$ cat src/rtl/display_arbiter.sv
// Two-requester round-robin arbiter for a two-digit hex display. Each granted
// value is held for HOLD_CYCLES cycles before the next request is accepted.
module display_arbiter #(
  parameter int HOLD_CYCLES = 1000
) (
  input  logic       clk,
  input  logic       resetN,
  input  logic       reqAValid,
  input  logic [7:0] reqAData,
  output logic       reqAReady,
  input  logic       reqBValid,
  input  logic [7:0] reqBData,
  output logic       reqBReady,
  input  logic       blank,
  output logic [7:0] hexValue,
  output logic       displayOn,
  output logic       owner,
  output logic       busy
);
  localparam int CW = (HOLD_CYCLES > 1) ? $clog2(HOLD_CYCLES) : 1;

  typedef enum logic {IDLE, HOLD} state_t;

  state_t        state, state_nxt;
  logic [CW-1:0] cnt;
  logic          last;   // 1 = B was granted last
  logic          seen;   // at least one transfer since reset
  logic          win_b;
  logic          xfer;

  // With both valid, B wins only when A was granted last.
  assign win_b = reqBValid & (~reqAValid | ~last);

  always_comb begin
    reqAReady = 1'b0;
    reqBReady = 1'b0;
    state_nxt = state;
    // Readys are gated by reset so nothing looks accepted while held in reset.
    if (resetN && state == IDLE) begin
      reqAReady = reqAValid & ~win_b;
      reqBReady = win_b;
    end
    case (state)
      IDLE:    if (reqAReady || reqBReady) state_nxt = HOLD;
      HOLD:    if (cnt == '0) state_nxt = IDLE;
      default: state_nxt = IDLE;
    endcase
  end

  assign xfer = reqAReady | reqBReady;
  assign busy = (state == HOLD);

  always_ff @(posedge clk or negedge resetN) begin
    if (!resetN) begin
      state     <= IDLE;
      hexValue  <= 8'h00;
      owner     <= 1'b0;
      last      <= 1'b1;
      cnt       <= '0;
      seen      <= 1'b0;
      displayOn <= 1'b0;
    end else begin
      state     <= state_nxt;
      displayOn <= (seen | xfer) & ~blank;
      if (xfer) begin
        hexValue <= win_b ? reqBData : reqAData;
        owner    <= win_b;
        last     <= win_b;
        cnt      <= CW'(HOLD_CYCLES - 1);
        seen     <= 1'b1;
      end else if (state == HOLD && cnt != '0) begin
        cnt <= cnt - 1'b1;
      end
    end
  end
endmodule

$ cat config.mk
export PLATFORM = asap7
export DESIGN_NAME = display_arbiter
export DESIGN_NICKNAME = d
export VERILOG_FILES = /design/src/rtl/display_arbiter.sv
export SDC_FILE = /design/constraint.sdc
export NUM_CORES = 1
export LEC_CHECK = 0
export BUFFER_PORTS_ARGS = -buffer_cell BUFx3_ASAP7_75t_R
export CORE_MARGIN = 0.75
export CORE_UTILIZATION = 49
export CORNER = BC
export DETAILED_ROUTE_END_ITERATION = 8
export PLACE_DENSITY = 0.82
export SYNTH_ARGS = -nofsm -noshare
export SYNTH_HDL_FRONTEND = slang
export SYNTH_SLANG_ARGS = --single-unit
$ cat constraint.sdc
# times in ps, capacitances in fF
create_clock -name clk -period 150 [get_ports clk]
set_input_delay 15 -clock clk [delete_from_list [all_inputs] [get_ports clk]]
set_output_delay 15 -clock clk [all_outputs]
set_load 5 [all_outputs]
==> results.md, run 1 <==
- Max_cap viols: 0
- H-Tree Depth: 1
- CTS sink cnt: 23
- Worst-skew pair later-pin latency: 37 ps
- Largest net degree at the start of global routing: 25
- Drt total wl: 437 um
- Wire per inst: 1.63 um
- Worst slew pin tran: 53.9 ps
- CTS tree: built
- Initial core utilization: 0.502
- First-pass GRT wire length: 693 um
- DRT Pass-1 Iters: 3
- Vias per cell: 6.07
- Finish-stage setup viols: 19
- WL M3: 226 um
- Row count: 23
- All-Layer GR Usage: 0.0938
- WS Path Type: reg2out
- Worst r2r path cells: 7
- Area delta synth->final: 46.4%
- Residual DRC: 0
- Status: finished with violations
- Clock tree buffer depth: 2
- Seq/Total Area, Yosys: 0.447
- Detailed placement HPWL: 300 um
- Max Slew Vio Count: 0
- IO Pins: 34
- M4 wire len: 40 um
- Die area: 61.0 sq um
- Core area: 38.9 sq um
- Failing checks: setup timing
- Commonest cells after routing, fill and taps aside: 55 x BUFx3, 23 x DFFASRHQNx1, 23 x TIEHIx1
- Wire length on M2: 146 um
- Post-route cell area: 28.6 sq um
- Pwr Density: 10400 nW/um^2
- Cells after Synth: 127
- Vias in the first global route: 1550
- CTS root buf: BUFx2
- Startpoint types: flip-flop
- Post-Place Cell Area: 26.0 sq um
- HP Class: in2reg
- CP max FO: 3
- CTS clk-pin slew, worst paths: 29 ps
- Grt total ovfl: 0
- Max-slew headroom: 0.832
- Required time of the critical path: 135 ps
- Ys Warns: 1
- Drt initial violations: 22
- Slack of the critical path: -24.0 ps
- Flop and latch count out of synthesis: 23
- Worst hold path stage count: 3
- Final-report hold violation count: 0
- Worst vdd ir: 4.11 mV
- Die Wd: 7.81 um
- Mapped Area: 19.5 sq um
- Ratio of cells with drive above 1 in the final layout: 0.541
- RePlAce Congestion: 0.551
- Commonest non-fill, non-tap cell in the layout: BUFx3
- RSZ-0062 raised after global routing: true
- Worst Setup End Kind: primary output
- Hold WS: 2.24 ps
- Port bufs: 33
- Via count: 1627
- Nets@finish: 244
- Ant. Diodes: 0
- Total CTS buffers: 3
- Worst Clk Skew: 3.84 ps
- Yosys cell types: 26
- Final period util: 1.16
- Max Freq: 5.75 GHz
- Mean Syn Cell Area: 0.154 sq um
- Detail Route Antenna Nets: 0
- WP data arrival: 159 ps
- Die Ht: 7.81 um
- Final min period: 174 ps
- Leakage: 19.0 nW
[metal layers]
metal  global-route usage  share of wire  up-vias
M7                      0              0        -
M6                      0              0        0
M5                 0.0428          0.053        0
M4                 0.0168          0.092       31
M3                  0.198           0.52      115
M2                  0.200           0.33      867
M1                      -              -      614
[per-stage QoR]
stage	std cells	setup WS (ps)	utilization	power, mW	setup TNS (ps)
2_1_floorplan	149	-6.47	-	0.162	-45.7
3_3_place_gp	240	5.14	0.667	0.187	0
3_5_place_dp	240	2.28	0.667	0.187	0
4_1_cts	261	-22.9	0.723	0.293	-247
5_1_grt	268	-29.4	0.735	0.307	-373
6_report	268	-24.0	0.735	0.297	-279
[Yosys cell counts]
library cell / n / area (sq um)
AOI211x1: 1 / 0.175
XOR2x2: 1 / 0.160
AND3x1: 8 / 0.700
AND3x4: 1 / 0.204
NAND3x1: 2 / 0.321
AOI21x1: 5 / 0.583
AO32x1: 1 / 0.117
AO211x2: 8 / 1.87
DFFASRHQNx1: 23 / 8.72
OA211x2: 12 / 1.40
INVx1: 19 / 0.831
BUFx6f: 2 / 0.292
OAI21x1: 3 / 0.350
AND2x2: 3 / 0.262
BUFx4f: 1 / 0.117
OA21x2: 11 / 1.12
NAND2x1: 5 / 0.437
OR3x1: 5 / 0.437
AND2x4: 1 / 0.146
NOR2x1: 2 / 0.175
BUFx2: 3 / 0.219
INVx2: 1 / 0.0583
AO21x1: 4 / 0.350
AND4x1: 2 / 0.204
TIEHIx1: 1 / 0.0437
AND4x2: 2 / 0.233
[critical path: stages (launching register included)]
cell and delay [ps]:
DFFASRHQNx1 47, BUFx3 16, AND2x4 14, BUFx6f 12
AND3x1 17, BUFx3 17
[power breakdown]
part | internal [mW] | switching (mW) | total, mW
clock | 0.0358 | 0.0694 | 0.105
combinational | 0.0259 | 0.0257 | 0.0516
sequential | 0.140 | 0.000153 | 0.140
total | 0.202 | 0.0952 | 0.297
[flip-flops by register name (all words and copies together) (netlist names)]
signal     cells
busy           1
cnt           10
displayOn      1
hexValue       8
last           1
owner          1
seen           1
[logic make-up (layout without fill, tap and decap cells)]
group,Yosys count,in the layout,synth area share
other,1,23,0.00224
and+or+nand+nor,31,31,0.160
DFF,23,23,0.447
buffers and inverters,26,98,0.0777
xor gates and xnor gates,1,1,0.00822
AOI/OAI and AO/OA,45,46,0.305
[final timing paths]
path                                            to  slack, ps             start
max                                      reqAReady        -24    busy$_DFF_PN0_
min                        hexValue[7]$_DFFE_PN0P_          2       reqAData[7]
max reg2reg                hexValue[7]$_DFFE_PN0P_        -21    busy$_DFF_PN0_
min reg2reg                       seen$_DFFE_PN0P_         40  seen$_DFFE_PN0P_
max in group asynchronous         last$_DFFE_PN1P_        113            resetN
min in group asynchronous       cnt[6]$_DFFE_PN0P_          4            resetN
[final cells by class]
type	instances	area (sq um)
Sequential cell	23	8.72
Fill cell	183	10.3
Timing Repair Buffer	74	6.78
Multi-Input combinational cell	78	9.52
Tie cell	23	1.01
Tap cell	46	1.34
Clock buffer	4	0.292
Inverter	20	0.919
[what timing repair did]
item / 4_1_cts / 5_1_grt
endpoints found under the setup margin: 7 / 24
setup buffers: 13 / 2
pin swaps: 5 / 3
hold buffers: 4 / 7
gates cloned: 1 / 0
gates resized for setup: 13 / 1
hold endpoints to repair: 25 / 7
Power figures use the tool's default switching activity.
==> run 2: changes to the inputs <==
- ABC_AREA: unset -> 1
==> results.md, run 2 <==
- Die area: 63.2 sq um (+3.6%)
- Area delta synth->final: 50.7%
- All-Layer GR Usage: 0.0850 (-0.00882)
- Drt total wl: 403 um (-7.8%)
- M4 wire len: 30 um (-25%)
- Worst Setup End Kind: primary output
- Reg with most FFs: cnt
- Crit-path max cell delay: 50 ps (+4 ps)
- Max_cap viols: 0 (unchanged)
- Cells after Synth: 155 (+22%)
- Grt total ovfl: 0 (unchanged)
- Port bufs: 33 (unchanged)
- Synth top area share: 0.427 (-0.0192)
- Clock tree buffer depth: 2 (unchanged)
- Post-layout util: 0.770 (+0.0356)
- Flop and latch count out of synthesis: 23 (unchanged)
- Final min period: 172 ps (-2.46 ps)
- Final-report hold violation count: 0 (unchanged)
- WL M3: 202 um (-11%)
- Wire per inst: 1.34 um (-18%)
- Worst slew pin tran: 56.2 ps (+2.26 ps)
- H-Tree Depth: 1 (unchanged)
- Via count: 1595 (-2.0%)
- Ratio of cells with drive above 1 in the final layout: 0.437 (-0.104)
- Nets@finish: 276 (+13%)
- First-pass GRT wire length: 662 um (-4.5%)
- Synth cell count leaders: 31 x INVx1, 23 x DFFASRHQNx1, 19 x AO21x1, 19 x NAND2x1, 12 x AND2x2
- Post-synth ARST share: 1.00 (unchanged)
- WS Path Type: reg2out
- DP Cell Count: 274 (+14%)
- Mean Syn Cell Area: 0.132 sq um (-14%)
- Largest net degree at the start of global routing: 25 (unchanged)
- Most used cell, CP: BUFx6f
- Failing checks: setup timing
- DRT Pass-1 Iters: 3 (unchanged)
- Drt initial violations: 21 (-4.5%)
- Startpoint types: flip-flop
- Yosys cell types: 21 (-19%)
- Detail Route Antenna Nets: 0 (unchanged)
- Total CTS buffers: 3 (unchanged)
- RePlAce Congestion: 0.494 (-10%)
- RSZ-0062 raised after global routing: true
- Post-Place Cell Area: 27.1 sq um (+4.5%)
- Initial core utilization: 0.511 (+0.00925)
- Vias in the first global route: 1594 (+2.8%)
- Buffers and inverters on the worst path: 2 (-1)
- Detailed placement HPWL: 276 um (-7.8%)
- WP data arrival: 157 ps (-2 ps)
- Worst path top cell family by delay: flip-flops
- Pwr Density: 11700 nW/um^2 (+13%)
- Ant. Diodes: 0 (unchanged)
- Critical path, cell by cell: OAI21x1 > BUFx6f > AND4x2 > BUFx6f
- Vias per cell: 5.32 (-12%)
- Hold WS: 1.76 ps (-0.477 ps)
- Die Ht: 7.95 um (+1.8%)
- Max Slew Vio Count: 0 (unchanged)
- Largest regs: cnt: 10 flops, hexValue: 8 flops
- CTS sink cnt: 23 (unchanged)
- Post-route cell area: 30.7 sq um (+7.6%)
- Required time of the critical path: 135 ps (about the same)
- Residual DRC: 0 (unchanged)
- Row count: 23 (unchanged)
- Ys Warns: 1 (unchanged)
- Worst vdd ir: 4.90 mV (+19%)
- Slack of the critical path: -21.5 ps (+2.46 ps)
- Leading area contributor after synthesis: DFFASRHQNx1
- Commonest non-fill, non-tap cell in the layout: BUFx3
- Leakage: 21.2 nW (+12%)
- Worst Clk Skew: 2.95 ps (-0.889 ps)
- CTS tree: built
- # fillers: 183 (unchanged)
- Mapped Area: 20.4 sq um (+4.5%)
- Max reg flops: 10 (unchanged)
- Max Freq: 5.83 GHz (+1.4%)
- Finish-stage setup viols: 21 (+2)
- Final period util: 1.14 (-0.0164)
- Die Wd: 7.95 um (+1.8%)
- Max-slew headroom: 0.824 (-0.00706)
- Wire length on M2: 141 um (-3.4%)
- Seq/Total Area, Yosys: 0.427 (-0.0192)
- Worst-skew pair later-pin latency: 36 ps (about the same)
- Setup TNS: -224 ps (+54.9 ps)
- CTS clk-pin slew, worst paths: 29 ps (about the same)
- Core area: 39.9 sq um (+2.6%)
- Main synth FF type: DFFASRHQNx1
- CTS root buf: BUFx2
- Top cells by area, synth: DFFASRHQNx1 43%, AO21x1 8.1%, NAND2x1 8.1%
- Slowest cell on the critical path: DFFASRHQNx1
- Commonest cells after routing, fill and taps aside: 56 x BUFx3, 30 x INVx1, 23 x DFFASRHQNx1, 23 x TIEHIx1, 18 x AO21x1
- IO Pins: 34 (unchanged)
- Status: finished with violations
- HP Class: in2async
- CP max FO: 2 (-1)
- Cell with the most instances after synthesis: INVx1
- Non-filler cells, final: 300 (+12%)
[run 2: worst min-delay path, stage by stage]
cell and delay, ps:
BUFx2 10, BUFx3 12, BUFx3 28
[run 2: final cells by class]
type                            instances  area (sq um)  share of cell area
Multi-Input combinational cell         93          10.2               0.331
Sequential cell                        23          8.72               0.284
Timing Repair Buffer                   77          7.35               0.239
Inverter                               33          1.59              0.0517
Tap cell                               46          1.34              0.0436
Tie cell                               23          1.01              0.0327
Clock buffer                            4         0.452              0.0147
Timing Repair inverter                  1         0.102             0.00332
[run 2: repair_timing]
item / 4_1_cts / 5_1_grt
hold buffers: 5 / 5
pin swaps: 11 / 13
endpoints found under the hold margin: 26 / 5
gates resized for setup: 18 / 10
endpoints found under the setup margin: 14 / 22
setup buffers: 8 / 3
gates cloned: 2 / 0
[run 2: report_power, final]
| group | switching [mW] | internal [mW] |
|---|---|---|
| clock network | 0.0719 | 0.0726 |
| registers | 0.000146 | 0.156 |
| logic | 0.0281 | 0.0311 |
[run 2: worst paths after layout]
kind	startpoint	to	slack [ps]	cells past startpoint
worst max-delay path	last$_DFFE_PN1P_	reqAReady	-22	4
worst min-delay path	resetN	cnt[5]$_DFFE_PN0P_	2	3
worst max register to register	cnt[4]$_DFFE_PN0P_	cnt[5]$_DFFE_PN0P_	-15	7
worst min register to register	seen$_DFFE_PN0P_	seen$_DFFE_PN0P_	40	1
max in group asynchronous	resetN	last$_DFFE_PN1P_	113	3
min in group clk	blank	displayOn$_DFF_PN0_	3	4
[run 2: cells by family (layout without fill, tap and decap cells)]
group,count (synthesis),in the layout,share of synthesized area
other,1,23,0.00214
buffers and inverters,38,115,0.108
XOR/XNOR,2,2,0.0157
AND/OR/NAND/NOR,51,51,0.246
AO/OA/AOI/OAI,40,40,0.201
flip-flops,23,23,0.427
[run 2: metrics by stage]
| stage | power (mW) | setup slack, ps |
|---|---|---|
| after detailed placement | 0.208 | -9.45 |
| after global routing | 0.371 | -26.2 |
| final | 0.360 | -21.5 |
| after CTS | 0.357 | -19.9 |
| after floorplan | 0.183 | -20.3 |
| after global placement | 0.207 | -6.84 |
[run 2: layer usage]
layer	part of all wire	vias to the layer above	track usage
M7	0	-	0
M6	0	0	0
M5	0.072	0	0.0305
M4	0.074	30	0.0227
M3	0.50	82	0.181
M2	0.35	837	0.180
M1	-	646	-
==> run 3: changes to the inputs <==
- RECOVER_POWER: unset -> 50
==> results.md, run 3 (synthesized netlist as in run 2, its figures left out) <==
- Commonest cells after routing, fill and taps aside: 54 x BUFx3, 30 x INVx1, 23 x DFFASRHQNx1, 23 x TIEHIx1, 18 x AO21x1
- Die area: 63.2 sq um (unchanged)
- Core area: 39.9 sq um (unchanged)
- CTS sink cnt: 23 (unchanged)
- Worst vdd ir: 4.90 mV (about the same)
- CTS root buf: BUFx2
- Residual DRC: 0 (unchanged)
- Wire per inst: 1.34 um (unchanged)
- RePlAce Congestion: 0.494 (unchanged)
- Worst slew pin tran: 78.8 ps (+22.6 ps)
- Grt total ovfl: 0 (unchanged)
- WP data arrival: 157 ps (about the same)
- Final-report hold violation count: 0 (unchanged)
- Initial core utilization: 0.511 (unchanged)
- Final period util: 1.14 (about the same)
- Leakage: 21.2 nW (-0.21%)
- Drt total wl: 403 um (unchanged)
- Max Freq: 5.83 GHz (about the same)
- Detail Route Antenna Nets: 0 (unchanged)
- Worst setup startpoint: last$_DFFE_PN1P_
- Largest regs: cnt: 10 flops, hexValue: 8 flops
- Nets@finish: 276 (unchanged)
- Status: finished with violations
- CTS clk-pin slew, worst paths: 29 ps (about the same)
- Die Wd: 7.95 um (unchanged)
- Worst-skew pair later-pin latency: 36 ps (about the same)
- Pre-CTS setup slack: -9.45 ps (unchanged)
- Drt initial violations: 21 (unchanged)
- Finish-stage setup viols: 21 (unchanged)
- Row count: 23 (unchanged)
- Detailed placement HPWL: 276 um (unchanged)
- Vias per cell: 5.32 (unchanged)
- Required time of the critical path: 135 ps (about the same)
- Startpoint types: flip-flop
- Hold path startpoint: blank
- Commonest non-fill, non-tap cell in the layout: BUFx3
- First-pass GRT wire length: 662 um (unchanged)
- All-Layer GR Usage: 0.0850 (unchanged)
- Ant. Diodes: 0 (unchanged)
- Max reg flops: 10 (unchanged)
- Ratio of cells with drive above 1 in the final layout: 0.437 (unchanged)
- # fillers: 185 (+1.1%)
- Reg with most FFs: cnt
- Vias in the first global route: 1594 (unchanged)
- IO Pins: 34 (unchanged)
- Final min period: 172 ps (+0.0601 ps)
- DRT Pass-1 Iters: 3 (unchanged)
- Total CTS buffers: 3 (unchanged)
- RSZ-0062 raised after global routing: true
- Max_cap viols: 0 (unchanged)
- Worst Clk Skew: 2.95 ps (unchanged)
- Area delta synth->final: 50.5% (about the same)
- CP max FO: 2 (unchanged)
- Port bufs: 33 (unchanged)
- Max-slew headroom: 0.754 (-0.0706)
- Largest net degree at the start of global routing: 25 (unchanged)
- Clock tree buffer depth: 2 (unchanged)
- WS Path Type: reg2out
- CTS tree: built
- Max Slew Vio Count: 0 (unchanged)
- Worst Setup End Kind: primary output
- Via count: 1595 (unchanged)
- H-Tree Depth: 1 (unchanged)
- Pwr Density: 11700 nW/um^2 (about the same)
- HP Class: in2reg
- Post-layout util: 0.769 (about the same)
- Slack of the critical path: -21.6 ps (-0.0601 ps)
- Total power: 359 uW (-0.12%)
- Failing checks: setup timing
- Die Ht: 7.95 um (unchanged)
- Reg2reg start: cnt[4]$_DFFE_PN0P_
## run 3: critical path, cell delays in order, from the launching register on
cell and delay, ps:
DFFASRHQNx1 50, OAI21x1 15, BUFx6f 15, AND4x2 24, BUFx6f 15
## run 3: worst paths after layout
| check | endpoint | slack, ps | cells after the start |
|---|---|---|---|
| setup / recovery | reqAReady | -22 | 4 |
| hold / removal | displayOn$_DFF_PN0_ | 3 | 4 |
| setup reg to reg | cnt[5]$_DFFE_PN0P_ | -15 | 7 |
| hold reg to reg | seen$_DFFE_PN0P_ | 40 | 1 |
| max in group asynchronous | last$_DFFE_PN1P_ | 97 | 3 |
| min in group asynchronous | cnt[5]$_DFFE_PN0P_ | 10 | 3 |
## run 3: repair_timing
action / 4_1_cts / 5_1_grt
endpoints found under the setup margin: 14 / 22
resized for setup: 18 / 10
setup buffers: 8 / 3
gates cloned: 2 / 0
hold buffers: 5 / 5
pin swaps: 11 / 13
endpoints found under the hold margin: 26 / 5
## run 3: metal layers
metal,global-route usage,part of all wire,up-vias,wire length [um]
M7,0,0,-,0
M6,0,0,0,0
M5,0.0305,0.072,0,29
M4,0.0227,0.074,30,30
M3,0.181,0.50,82,202
M2,0.180,0.35,837,141
M1,-,-,646,-
## run 3: through the flow
stage               area (sq um)  setup TNS (ps)  cells  hold slack [ps]
global placement            27.1           -59.4    274             19.7
CTS                         29.6            -125    293            0.182
global route                30.7            -320    300             1.13
floorplan                   21.6            -310    177            -10.8
finish                      30.7            -224    300             2.78
detailed placement          27.1           -80.0    274             19.9
## run 3: layout make-up
cell class              instances  area (sq um)  share of cell area
repair buffers                 77          7.32               0.238
well taps                      46          1.34              0.0437
flip-flops and latches         23          8.72               0.284
repair inverters                1         0.102             0.00332
tie cells                      23          1.01              0.0328
clock buffers                   4         0.452              0.0147
inverters                      33          1.59              0.0518
multi-input cells              93          10.2               0.331
## run 3: report_power, final
part / switching, mW / total (mW) / internal (mW)
clock network: 0.0719 / 0.145 / 0.0726
registers: 0.000146 / 0.156 / 0.156
logic: 0.0281 / 0.0588 / 0.0307
